**src/rtl/spike_frame_fetcher.sv**
```systemverilog
// Read-side sequencer for the input spike RAM.
// Streams num_frames consecutive RAM words from base_addr over a valid/ready
// interface. A 2-entry output FIFO plus a single inflight read slot hides the
// 1-cycle RAM latency, so a frame can be delivered every cycle.
module spike_frame_fetcher #(
  parameter int unsigned DATA_W = 256,
  parameter int unsigned ADDR_W = 16,
  parameter int unsigned DEPTH  = 1002
) (
  input  logic              clk,
  input  logic              rst,
  input  logic              start,
  input  logic [ADDR_W-1:0] base_addr,
  input  logic [15:0]       num_frames,
  input  logic              abort,
  output logic [ADDR_W-1:0] ram_address,
  output logic              ram_we,
  output logic [DATA_W-1:0] ram_qin,
  input  logic [DATA_W-1:0] ram_data_out,
  output logic              spk_valid,
  input  logic              spk_ready,
  output logic [DATA_W-1:0] spk_data,
  output logic              spk_last,
  output logic [15:0]       spk_index,
  output logic              busy,
  output logic              done
);

  typedef enum logic [1:0] {StIdle, StRun, StDrain, StFin} state_e;

  state_e state_q, state_d;

  logic [ADDR_W-1:0] addr_q;
  logic [15:0]       nf_q;
  logic [15:0]       issued_q;
  logic              inflight_q;
  logic [15:0]       inflight_idx_q;
  logic [DATA_W-1:0] fifo_data_q [2];
  logic [15:0]       fifo_idx_q  [2];
  logic              wr_ptr_q, rd_ptr_q;
  logic [1:0]        count_q;

  logic       pop, push, issue, start_run, flush;
  logic [2:0] occ_sum, credit_used;

  assign pop       = spk_valid & spk_ready;
  assign push      = inflight_q;
  assign start_run = (state_q == StIdle) & start & ~abort;
  assign flush     = (state_q != StIdle) & abort;

  // Occupancy already committed to the FIFO once this cycle's pop retires.
  assign occ_sum     = 3'(count_q) + 3'(inflight_q);
  assign credit_used = occ_sum - 3'(pop);

  // State register.
  always_ff @(posedge clk or posedge rst) begin
    if (rst) begin
      state_q <= StIdle;
    end else begin
      state_q <= state_d;
    end
  end

  // Next-state logic; abort outranks everything else outside IDLE.
  always_comb begin
    state_d = state_q;
    unique case (state_q)
      StIdle: begin
        if (start && !abort) begin
          state_d = (num_frames == 16'd0) ? StFin : StRun;
        end
      end
      StRun: begin
        if (abort) begin
          state_d = StIdle;
        end else if (issue && (issued_q + 16'd1 == nf_q)) begin
          state_d = StDrain;
        end
      end
      StDrain: begin
        if (abort) begin
          state_d = StIdle;
        end else if (count_q == 2'd0 && !inflight_q) begin
          state_d = StFin;
        end
      end
      StFin: begin
        state_d = StIdle;
      end
      default: state_d = StIdle;
    endcase
  end

  // Status outputs and read-issue decision.
  always_comb begin
    busy  = (state_q != StIdle);
    done  = (state_q == StFin);
    issue = (state_q == StRun) && !abort && (issued_q != nf_q) && (credit_used < 3'd2);
  end

  // Run parameters, read address/counters, inflight slot and FIFO storage.
  always_ff @(posedge clk or posedge rst) begin
    if (rst) begin
      addr_q         <= '0;
      nf_q           <= '0;
      issued_q       <= '0;
      inflight_q     <= 1'b0;
      inflight_idx_q <= '0;
      fifo_data_q[0] <= '0;
      fifo_data_q[1] <= '0;
      fifo_idx_q[0]  <= '0;
      fifo_idx_q[1]  <= '0;
      wr_ptr_q       <= 1'b0;
      rd_ptr_q       <= 1'b0;
      count_q        <= '0;
    end else if (flush) begin
      // Drop queued frames and the read still in flight.
      inflight_q <= 1'b0;
      wr_ptr_q   <= 1'b0;
      rd_ptr_q   <= 1'b0;
      count_q    <= '0;
    end else begin
      if (start_run) begin
        addr_q   <= ADDR_W'(base_addr % ADDR_W'(DEPTH));
        nf_q     <= num_frames;
        issued_q <= '0;
      end
      if (issue) begin
        addr_q         <= (addr_q == ADDR_W'(DEPTH - 1)) ? '0 : addr_q + ADDR_W'(1);
        issued_q       <= issued_q + 16'd1;
        inflight_idx_q <= issued_q;
      end
      inflight_q <= issue;
      if (push) begin
        fifo_data_q[wr_ptr_q] <= ram_data_out;
        fifo_idx_q[wr_ptr_q]  <= inflight_idx_q;
        wr_ptr_q              <= ~wr_ptr_q;
      end
      if (pop) begin
        rd_ptr_q <= ~rd_ptr_q;
      end
      count_q <= count_q + 2'(push) - 2'(pop);
    end
  end

  // The RAM sees the current read address directly so its data lands one edge
  // after the issue cycle.
  assign ram_address = addr_q;
  assign ram_we      = 1'b0;
  assign ram_qin     = '0;

  assign spk_valid = (count_q != 2'd0);
  assign spk_data  = fifo_data_q[rd_ptr_q];
  assign spk_index = fifo_idx_q[rd_ptr_q];
  assign spk_last  = spk_valid && (fifo_idx_q[rd_ptr_q] == nf_q - 16'd1);

endmodule
```
**config.mk**
```make
export PLATFORM = asap7
export DESIGN_NAME = spike_frame_fetcher
export DESIGN_NICKNAME = d
export VERILOG_FILES = /design/src/rtl/spike_frame_fetcher.sv
export SDC_FILE = /design/constraint.sdc
export NUM_CORES = 1
export LEC_CHECK = 0
export BUFFER_PORTS_ARGS = -buffer_cell BUFx2_ASAP7_75t_R
export CORE_UTILIZATION = 39
export CORNER = WC
export DETAILED_ROUTE_END_ITERATION = 12
export PLACE_DENSITY = 0.73
export RECOVER_POWER = 25
export SETUP_SLACK_MARGIN = 50.0
export SLEW_MARGIN = 15
export SYNTH_ARGS = -nofsm -noshare
export SYNTH_HDL_FRONTEND = slang
export SYNTH_SLANG_ARGS = --single-unit
```
**constraint.sdc**
```tcl
# times in ps, capacitances in fF
create_clock -name clk -period 6680 [get_ports clk]
set_clock_uncertainty 10 [all_clocks]
set_input_delay 1002 -clock clk [delete_from_list [all_inputs] [get_ports clk]]
set_output_delay 1002 -clock clk [all_outputs]
set_load 2 [all_outputs]
```
==> results of run 1 <==
worst max-delay path: cells and delay by family:
| kind | cells | cell delay (ps) |
|---|---|---|
| AOI/OAI and AO/OA | 14 | 992 |
| and+or+nand+nor | 5 | 374 |
| xor gates and xnor gates | 2 | 77 |
| buffers and inverters | 1 | 36 |
logic make-up (layout without fill, tap and decap cells):
group,count (synthesis),count (layout),share of synthesized area
flip-flops,615,615,0.461
AO/OA/AOI/OAI,1074,1074,0.233
AND/OR/NAND/NOR,1143,1143,0.202
buffers and inverters,571,792,0.0780
adder cells (fa/ha/maj),5,5,0.00130
other,2,872,0.000173
XOR/XNOR,79,79,0.0251
flip-flops by register name, indices dropped and copies added, names as in the netlist:
signal	flops
state_q	2
issued_q	16
rd_ptr_q	1
inflight_q	1
count_q	2
wr_ptr_q	1
fifo_data_q	512
fifo_idx_q	32
nf_q	16
ram_address	16
inflight_idx_q	16
per-stage QoR:
step / std cells / util / power, mW / hold slack (ps) / instance area, um2
3_5_place_dp: 4841 / 0.438 / 0.437 / 72.1 / 566
5_1_grt: 4913 / 0.451 / 0.523 / 73.5 / 583
3_3_place_gp: 4839 / 0.438 / 0.435 / 71.5 / 566
2_1_floorplan: 4359 / - / 0.389 / 68.5 / 544
6_report: 4913 / 0.451 / 0.504 / 70.9 / 583
4_1_cts: 4910 / 0.451 / 0.505 / 71.8 / 583
cell type report:
| class | count | area (um2) | area share |
|---|---|---|---|
| multi-input cells | 2301 | 234 | 0.401 |
| flip-flops and latches | 615 | 233 | 0.400 |
| repair buffers | 632 | 47.9 | 0.0822 |
| tie cells | 872 | 38.1 | 0.0654 |
| clock buffers | 51 | 13.7 | 0.0235 |
| well taps | 333 | 9.71 | 0.0167 |
| inverters | 91 | 4.02 | 0.00690 |
| clock inverters | 18 | 2.78 | 0.00478 |
metal layers:
metal / share of wire / vias up
M1: - / 12600
M6: 0.00059 / 0
M7: 0 / -
M2: 0.35 / 19600
M4: 0.16 / 531
M5: 0.047 / 6
M3: 0.44 / 2613
worst paths after layout:
path                                 from               end  slack, ps  depth (start not counted)
hold / removal             fifo_idx_q[20]    fifo_idx_q[20]         71                          1
hold reg to reg            fifo_idx_q[20]    fifo_idx_q[20]         71                          1
min in group asynchronous             rst  fifo_data_q[355]       1010                          2
setup reg to reg               state_q[0]  fifo_data_q[216]       5382                          9
max in group asynchronous             rst   fifo_data_q[25]       4744                          5
setup / recovery            base_addr[15]    ram_address[1]       4298                         22
power groups by stage:
stage	Combinational [mW]	Sequential, mW	Clock (mW)
4_1_cts	0.251	0.186	0.0687
5_1_grt	0.263	0.189	0.0712
6_report	0.250	0.186	0.0679
3_5_place_dp	0.250	0.187	0
3_3_place_gp	0.248	0.187	0
2_1_floorplan	0.201	0.187	0
layout by cell type (no fill, tap or decap), types with 8 or more instances in the layout:
cell type,n
DFFASRHQNx1_ASAP7_75t_R,615
TIEHIx1_ASAP7_75t_R,615
BUFx2_ASAP7_75t_R,601
NAND2x1_ASAP7_75t_R,573
OA21x2_ASAP7_75t_R,569
AND2x2_ASAP7_75t_R,357
AOI21x1_ASAP7_75t_R,324
TIELOx1_ASAP7_75t_R,257
INVx1_ASAP7_75t_R,90
AO21x1_ASAP7_75t_R,70
XNOR2x2_ASAP7_75t_R,61
AND3x1_ASAP7_75t_R,56
OR3x1_ASAP7_75t_R,50
BUFx16f_ASAP7_75t_R,34
OAI21x1_ASAP7_75t_R,27
NOR2x1_ASAP7_75t_R,25
OR2x2_ASAP7_75t_R,22
OA211x2_ASAP7_75t_R,21
BUFx5_ASAP7_75t_R,19
AND4x1_ASAP7_75t_R,18
XOR2x2_ASAP7_75t_R,16
AO32x1_ASAP7_75t_R,12
AO221x1_ASAP7_75t_R,12
OR4x1_ASAP7_75t_R,11
AND5x1_ASAP7_75t_R,9
BUFx8_ASAP7_75t_R,9
NAND3x1_ASAP7_75t_R,8
BUFx3_ASAP7_75t_R,8
==> qor.tcl, run 1 <==
set qor(period_share) 0.357
set qor(drt_pre_antenna_iters) 4
set qor(n_antenna_cell) 0
set qor(worst_setup_hold_path_clk_slew_ps) 23
set qor(postSynthCellCount) 3489
set qor(portBuffers) 584
set qor(grt_setup_unrepaired) {no}
set qor(number_of_global_route_vias_before_repair) 31200
set qor(cts_max_level) 2
set qor(postSynthRegisterBits) 615
set qor(cts_post_setup_buffers_inserted) 0
set qor(via_count) 35300
set qor(wire_per_inst_um) 2.43
set qor(die_area_um2) 1450
set qor(switching_power_as_a_share_of_total_power) 0.363
set qor(first_pass_grt_wire_length_um) 17900
set qor(slew_viol_final) 385
set qor(placementRows) 133
set qor(syn_area_um2) 506
set qor(synth.yosys.seq_area_share) 0.461
set qor(netlist_top_cells_area) {DFFASRHQNx1_ASAP7_75t_R (46%), OA21x2_ASAP7_75t_R (11%), NAND2x1_ASAP7_75t_R (9.9%), AOI21x1_ASAP7_75t_R (7.5%), BUFx2_ASAP7_75t_R (6.8%)}
set qor(initial_utilization) 0.392
set qor(timing.critical_path.arrival_ps) 2497
set qor(synth_largest_type_area_fraction) 0.461
set qor(tritoncts_clock_tree) {built}
set qor(wl_m3_um) 5240
set qor(power-per-cell-area_nw_per_um2) 864
set qor(end_kind) {register}
set qor(grt-busiest-layer) {M2}
set qor(cts_max_path_buffers) 3
set qor(final.setup.tns_ps) 0
set qor(clock_latency_ps) 144
set qor(routed_wl_um) 11900
set qor(min_period_ps) 2382
set qor(worstSetupPathType) {input pin to register}
set qor(critPathRequiredTime_ps) 6795
set qor(routedLengthm2_um) 4220
set qor(crit_top_cell) {OA211x2_ASAP7_75t_R}
set qor(yosys.cell_count.top_type) {DFFASRHQNx1_ASAP7_75t_R}
set qor(pwr-share-clk) 0.135
set qor(clockRootBuffer) {BUFx8_ASAP7_75t_R}
set qor(use_m4) 0.0462
set qor(globalRoute.totalOverflow) 0
set qor(power.internal_uw) 316
set qor(cts_resizes) 0
set qor(clock.fmax_mhz) 420
set qor(status) {complete, but fails checks}
set qor(worst-slew-pin-transition_ps) 659
set qor(m2_routing_resource_usage_after_global_routing) 0.233
set qor(critical-path-max-stage-delay_ps) 106
set qor(fp.dieH_um) 38.0
set qor(final_nets) 4844
set qor(avgSynthCellArea_um2) 0.145
set qor(overall_routing_resource_usage) 0.0961
set qor(worstPathMaxFanout) 17
set qor(synth.largest_area_cell) {DFFASRHQNx1_ASAP7_75t_R}
set qor(critPathLaunchType) {input pin}
set qor(syn_to_final_growth_pct) 15.2
set qor(maxSlewHeadroom) -1.06
set qor(grt_max_degree) 93
set qor(dr.first_iter.drc_count) 649
set qor(finalWorstSetupSlack_ps) 4298
set qor(cp_slowest_cell) {OA211x2_ASAP7_75t_R}
set qor(yosys.cell_types.count) 46
set qor(detail_placement_hpwl_um) 8750
set qor(p_switching_uw) 183
set qor(irDropWorstVdd_mv) 0.296
set qor(dieWidth_um) 38.0
set qor(combinationalPowerShare) 0.496
set qor(placement.setup.worst_slack_ps) 4179
set qor(post_route_antenna_net_violation_count) 0
set qor(synth.top_cells.by_count) {DFFASRHQNx1_ASAP7_75t_R (615), NAND2x1_ASAP7_75t_R (573), OA21x2_ASAP7_75t_R (569)}
set qor(failed_checks) {max-slew violations}
set qor(worstPathCellList) {BUFx2 -> AND5x2 -> OAI21x1 -> AO32x1 -> OA211x2 -> XNOR2x1 -> AND3x1 -> AO211x2 -> AND4x2 -> OA31x2 -> AO21x1 -> AOI221x1 -> OA211x2 -> OR3x1 -> AO22x2 -> AO21x2 -> OA21x2 -> OR3x1 -> OA211x2 -> AO21x2 -> XNOR2x1 -> AO222x2}
set qor(drv.max_cap_violation_count) 0
set qor(m4_wirelength_um) 1910
set qor(most_common_flop_cell_mapped_by_yosys) {DFFASRHQNx1_ASAP7_75t_R}
set qor(final_hold_viol_count) 0
set qor(rd_place_congestion) 0.582
set qor(design.portCount) 842
set qor(routed_via_density) 7.19
set qor(leakage_nw) 5160
set qor(globalRoutem3Util) 0.173
set qor(num-fill-cells) 6244
set qor(design.core.area_um2) 1290
set qor(cts_num_sinks) 615
set qor(cts_made_buffers) 38
set qor(hold_class) {register to register}
set qor(ctsHoldBuffers) 0
set qor(share_of_layout_cells_above_drive_strength_1) 0.388
set qor(synth.yosys.warnings) 1
set qor(ffs_w_async_s_r_synth) 1.00
set qor(finalSetupViolations) 0
set qor(remaining_drc_errors) 0
set qor(seqPwrFrac) 0.369
Power figures use the tool's default switching activity.
==> inputs of run 2 (changes only) <==
Clock period 6680 ps to 2380 ps, I/O delays scaled along.
==> qor.tcl, run 2 (synthesis results as in run 1) <==
set qor(critPathLaunchType) {input pin}
set qor(fp.dieH_um) 38.0
set qor(worstSetupPathType) {input pin to register}
set qor(irDropWorstVdd_mv) 0.765
set qor(wire_per_inst_um) 2.47
set qor(cts_post_setup_buffers_inserted) 0
set qor(routed_via_density) 7.26
set qor(cts_made_buffers) 37
set qor(cts_max_level) 2
set qor(overall_routing_resource_usage) 0.0970
set qor(critPathRequiredTime_ps) 2496
set qor(final.setup.tns_ps) 0
set qor(n_antenna_cell) 0
set qor(portBuffers) 584
set qor(min_period_ps) 1733
set qor(status) {complete, but fails checks}
set qor(largestRegisters) {fifo_data_q (512), fifo_idx_q (32)}
set qor(cts_max_path_buffers) 3
set qor(cts_num_sinks) 615
set qor(finalWorstSetupSlack_ps) 647
set qor(die_area_um2) 1450
set qor(grt_max_degree) 95
set qor(power-per-cell-area_nw_per_um2) 2400
set qor(finalSetupViolations) 0
set qor(ctsHoldBuffers) 0
set qor(design.core.area_um2) 1290
set qor(first_pass_grt_wire_length_um) 18100
set qor(worst-slew-pin-transition_ps) 1063
set qor(cts_resizes) 0
set qor(placementRows) 133
set qor(drt_pre_antenna_iters) 4
set qor(layout_common_cells) {DFFASRHQNx1_ASAP7_75t_R (615), TIEHIx1_ASAP7_75t_R (615), BUFx2_ASAP7_75t_R (602)}
set qor(clock.fmax_mhz) 577
set qor(multiInputGateArea_um2) 234
set qor(share_of_layout_cells_above_drive_strength_1) 0.388
set qor(design.portCount) 842
set qor(routed_wl_um) 12100
set qor(worstPathMaxFanout) 17
set qor(largest_reg_flops) 512
set qor(detail_placement_hpwl_um) 8900
set qor(post_route_antenna_net_violation_count) 0
set qor(timing.critical_path.arrival_ps) 1849
set qor(final_hold_viol_count) 0
set qor(num-fill-cells) 6210
set qor(clockRootBuffer) {BUFx8_ASAP7_75t_R}
set qor(dieWidth_um) 38.0
set qor(initial_utilization) 0.392
set qor(drv.max_cap_violation_count) 1
set qor(maxSlewHeadroom) -2.32
set qor(clock_latency_ps) 143
set qor(hold_class) {register to register}
set qor(via_count) 35600
set qor(postLayoutCoreUtil) 0.451
set qor(rrSetupSlack_ps) 1429
set qor(placement.setup.worst_slack_ps) 524
set qor(final_nets) 4846
set qor(tritoncts_clock_tree) {built}
set qor(top_register) {fifo_data_q}
set qor(grt_setup_unrepaired) {no}
set qor(fin_hold_ws_ps) 71.4
set qor(syn_to_final_growth_pct) 15.1
set qor(dr.first_iter.drc_count) 886
set qor(period_share) 0.728
set qor(number_of_global_route_vias_before_repair) 31300
set qor(remaining_drc_errors) 0
set qor(seqCellArea_um2) 233
set qor(end_kind) {register}
set qor(failed_checks) {max-capacitance violations, max-slew violations}
set qor(worst_setup_hold_path_clk_slew_ps) 22
set qor(leakage_nw) 5160
set qor(rd_place_congestion) 0.583
set qor(globalRoute.totalOverflow) 0
set qor(slew_viol_final) 399
-- run 2: changes by cell type in the layout (fill, tap and decap cells not counted), sizes merged --
| cell | change |
|---|---|
| BUF | +7 |
| INV | -9 |
| CKINVDC | -1 |
-- run 2: worst max-delay path, stage by stage --
cell,delay [ps]
BUFx2_ASAP7_75t_R,37
AND5x2_ASAP7_75t_R,78
OAI21x1_ASAP7_75t_R,81
AO32x1_ASAP7_75t_R,86
OA211x2_ASAP7_75t_R,67
XNOR2x1_ASAP7_75t_R,42
AND3x1_ASAP7_75t_R,99
AO211x2_ASAP7_75t_R,71
AND4x2_ASAP7_75t_R,69
OA31x2_ASAP7_75t_R,73
AO21x1_ASAP7_75t_R,83
AOI221x1_ASAP7_75t_R,82
OA211x2_ASAP7_75t_R,106
OR3x1_ASAP7_75t_R,67
AO22x2_ASAP7_75t_R,58
AO21x2_ASAP7_75t_R,47
OA21x2_ASAP7_75t_R,30
OR3x1_ASAP7_75t_R,60
OA211x2_ASAP7_75t_R,82
AO21x2_ASAP7_75t_R,63
XNOR2x1_ASAP7_75t_R,37
AO222x2_ASAP7_75t_R,62
-- run 2: metal layers --
metal  routed length [um]  vias up  GRT usage  part of all wire
M3                   5300     2726      0.172              0.44
M1                      -    12600          -                 -
M5                    592        4     0.0263             0.049
M2                   4270    19800      0.238              0.35
M6                      1        0          0          0.000082
M7                      0        -          0                 0
M4                   1970      539     0.0468              0.16
-- run 2: area by class of cell --
type / instances / share of cell area
Clock inverter: 8 / 0.00270
Timing Repair Buffer: 635 / 0.0835
Tie cell: 872 / 0.0654
Sequential cell: 615 / 0.400
Multi-Input combinational cell: 2301 / 0.401
Tap cell: 333 / 0.0167
Clock buffer: 55 / 0.0240
Inverter: 91 / 0.00690
-- run 2: final timing paths --
kind | from | end | depth (start not counted)
worst max-delay path | base_addr[15] | ram_address[1] | 22
worst min-delay path | fifo_idx_q[20] | fifo_idx_q[20] | 1
worst max register to register | state_q[0] | fifo_data_q[191] | 7
worst min register to register | fifo_idx_q[20] | fifo_idx_q[20] | 1
max in group asynchronous | rst | ram_address[11] | 5
min in group asynchronous | rst | fifo_data_q[481] | 2
-- run 2: stage by stage --
step	total power, mW	instance area (um2)	std cells
2_1_floorplan	1.08	544	4359
3_3_place_gp	1.21	566	4840
3_5_place_dp	1.22	566	4840
4_1_cts	1.40	581	4903
5_1_grt	1.45	583	4910
6_report	1.40	583	4910
-- run 2: power breakdown --
part / internal (mW) / switching (mW)
sequential: 0.425 / 0.0939
clock: 0.0982 / 0.0855
combinational: 0.363 / 0.330
==> inputs of run 3 (changes only) <==
Settings changed: ABC_AREA from default to 1.
Clock period 2380 ps to 1778 ps, I/O delays scaled along.
==> qor.tcl, run 3 <==
set qor(largestRegisters) {fifo_data_q (512), fifo_idx_q (32)}
set qor(die_area_um2) 1430
set qor(power.total_mw) 1.84
set qor(synth.top_cells.by_count) {NOR2x1_ASAP7_75t_R (642), DFFASRHQNx1_ASAP7_75t_R (615), AO21x1_ASAP7_75t_R (610)}
set qor(slew_viol_final) 603
set qor(overall_routing_resource_usage) 0.0930
set qor(syn_to_final_growth_pct) 15.7
set qor(rrSetupSlack_ps) 876
set qor(power-per-cell-area_nw_per_um2) 3190
set qor(dieWidth_um) 37.8
set qor(first_pass_grt_wire_length_um) 17300
set qor(grt_max_degree) 88
set qor(most_common_cell_after_layout_fill_and_taps_aside) {NOR2x1_ASAP7_75t_R}
set qor(whs_endpoint) {inflight_idx_q[0]}
set qor(wire_per_inst_um) 2.29
set qor(rd_place_congestion) 0.576
set qor(top_register) {fifo_data_q}
set qor(period_share) 0.935
set qor(placementRows) 132
set qor(worst_setup_hold_path_clk_slew_ps) 22
set qor(status) {complete, but fails checks}
set qor(grt_setup_unrepaired) {no}
set qor(worstHoldStart) {inflight_idx_q[0]}
set qor(cts_max_level) 2
set qor(globalRoute.totalOverflow) 0
set qor(final_hold_viol_count) 0
set qor(syn_area_um2) 500
set qor(crit_top_cell) {NAND2x1_ASAP7_75t_R}
set qor(remaining_drc_errors) 0
set qor(layout_common_cells) {NOR2x1_ASAP7_75t_R (642), BUFx2_ASAP7_75t_R (620), DFFASRHQNx1_ASAP7_75t_R (615), TIEHIx1_ASAP7_75t_R (615), AO21x1_ASAP7_75t_R (610)}
set qor(n_antenna_cell) 0
set qor(routed_via_density) 6.84
set qor(maxSlewHeadroom) -2.39
set qor(drt_pre_antenna_iters) 4
set qor(largest_reg_flops) 512
set qor(finalSetupViolations) 0
set qor(cts_num_sinks) 615
set qor(post_route_antenna_net_violation_count) 0
set qor(worstPathMaxFanout) 20
set qor(portBuffers) 584
set qor(failed_checks) {max-capacitance violations, max-slew violations}
set qor(synth.yosys.seq_area_share) 0.466
set qor(worstSetupPathType) {input pin to register}
set qor(hold_class) {register to register}
set qor(initial_utilization) 0.392
set qor(most_common_flop_cell_mapped_by_yosys) {DFFASRHQNx1_ASAP7_75t_R}
set qor(fp.dieH_um) 37.8
set qor(number_of_global_route_vias_before_repair) 31400
set qor(num-fill-cells) 6235
set qor(postSynthCellCount) 3543
set qor(design.core.area_um2) 1270
set qor(timing.rr.end) {state_q[0]}
set qor(end_kind) {register}
set qor(critPathRequiredTime_ps) 1871
set qor(postLayoutCoreUtil) 0.454
set qor(routed_wl_um) 11400
set qor(clockRootBuffer) {BUFx8_ASAP7_75t_R}
set qor(leakage_nw) 4880
set qor(critPathLaunchType) {input pin}
set qor(place.detailed.instances) 4906
set qor(r2r-start) {issued_q[0]}
set qor(netlist_top_cells_area) {DFFASRHQNx1_ASAP7_75t_R (47%), NOR2x1_ASAP7_75t_R (11%), AO21x1_ASAP7_75t_R (11%), AOI21x1_ASAP7_75t_R (7.5%), BUFx2_ASAP7_75t_R (6.9%)}
set qor(timing.critical_path.arrival_ps) 1756
set qor(min_period_ps) 1662
set qor(ffs_w_async_s_r_synth) 1.00
set qor(postPlaceCellArea_um2) 561
set qor(share_of_layout_cells_above_drive_strength_1) 0.248
set qor(ctsHoldBuffers) 0
set qor(fin_cells) 4984
set qor(tritoncts_clock_tree) {built}
set qor(clock_latency_ps) 142
set qor(hold_path_depth) 1
set qor(yosys.cell_count.top_type) {NOR2x1_ASAP7_75t_R}
set qor(avgSynthCellArea_um2) 0.141
set qor(timing.reg2reg.worst_path_depth) 16
set qor(detail_placement_hpwl_um) 8300
set qor(dr.first_iter.drc_count) 776
set qor(irDropWorstVdd_mv) 1.13
set qor(worst-slew-pin-transition_ps) 1085
set qor(cp_slowest_cell) {OAI21x1_ASAP7_75t_R}
set qor(critical-path-max-stage-delay_ps) 67
set qor(cts_max_path_buffers) 3
set qor(synth.largest_area_cell) {DFFASRHQNx1_ASAP7_75t_R}
set qor(cts_made_buffers) 38
set qor(layout.cell_area.non_filler_um2) 578
set qor(synth.yosys.warnings) 1
set qor(synth_largest_type_area_fraction) 0.466
set qor(drv.max_cap_violation_count) 1
set qor(via_count) 34100
set qor(yosys.cell_types.count) 40
set qor(final.setup.tns_ps) 0
set qor(clock.fmax_mhz) 602
set qor(final_nets) 4918
set qor(postSynthRegisterBits) 615
set qor(design.portCount) 842
run 3: changes by cell type in the layout (fill, tap and decap cells not counted), moves of 48 or more:
cell / before / now
NOR2x1_ASAP7_75t_R: 25 / 642
XOR2x2_ASAP7_75t_R: 16 / 64
AO21x1_ASAP7_75t_R: 69 / 610
INVx1_ASAP7_75t_R: 90 / 141
OA21x2_ASAP7_75t_R: 569 / 9
NAND2x1_ASAP7_75t_R: 573 / 111
AND2x2_ASAP7_75t_R: 357 / 309
run 3: timing repair:
action	CTS	global route
gates resized for setup	0	1
setup buffers	0	6
setup endpoints to repair	0	7
run 3: power breakdown:
| group | internal [mW] | leakage [nW] | switching, mW |
|---|---|---|---|
| combinational | 0.458 | 3110 | 0.466 |
| clock | 0.139 | 336 | 0.116 |
| sequential | 0.541 | 1440 | 0.119 |
| total | 1.14 | 4880 | 0.702 |
run 3: through the flow:
stage	setup slack [ps]	hold WS [ps]
floorplan	96.7	71.2
global placement	-16.3	76.3
detailed placement	-51.0	76.6
CTS	101	76.4
global route	46.6	78.9
finish	116	76.9
run 3: metal layers:
layer	track usage	vias up	routed length [um]
M7	0	-	0
M6	0	14	0
M5	0.0363	14	775
M4	0.0387	605	1550
M3	0.172	2267	5130
M2	0.215	18700	3980
M1	-	12500	-
run 3: worst max-delay path by stage:
| stage | start | to | slack (ps) | depth (start not counted) |
|---|---|---|---|---|
| 2_1_floorplan | base_addr[7] | ram_address[2] | 97 | 36 |
| 3_3_place_gp | base_addr[7] | ram_address[2] | -16 | 34 |
| 3_5_place_dp | base_addr[7] | ram_address[2] | -51 | 34 |
| 4_1_cts | base_addr[7] | ram_address[2] | 101 | 34 |
| 5_1_grt | base_addr[7] | ram_address[4] | 47 | 39 |
| 6_report | base_addr[12] | ram_address[2] | 116 | 39 |
run 3: cells by family (layout without fill, tap and decap cells):
kind of cell	count (synthesis)	in the layout	synth area share
simple gates	1189	1189	0.217
other cells	2	872	0.000175
compound gates	1021	1021	0.204
buf+inv	625	865	0.0838
xor+xnor	91	91	0.0292
flops	615	615	0.466
run 3: layout make-up:
| type | instances | area, um2 | share of cell area |
|---|---|---|---|
| Sequential cell | 615 | 233 | 0.403 |
| Multi-Input combinational cell | 2301 | 225 | 0.389 |
| Timing Repair Buffer | 650 | 49.6 | 0.0857 |
| Tie cell | 872 | 38.1 | 0.0659 |
| Clock buffer | 58 | 14.8 | 0.0256 |
| Tap cell | 331 | 9.65 | 0.0167 |
| Inverter | 147 | 6.59 | 0.0114 |
| Clock inverter | 10 | 1.72 | 0.00297 |
run 3: critical path: cells and delay by family:
| family | cells | cell delay (ps) |
|---|---|---|
| XOR/XNOR | 1 | 62 |
| AO/OA/AOI/OAI | 11 | 439 |
| AND/OR/NAND/NOR | 22 | 786 |
| buffers and inverters | 5 | 184 |
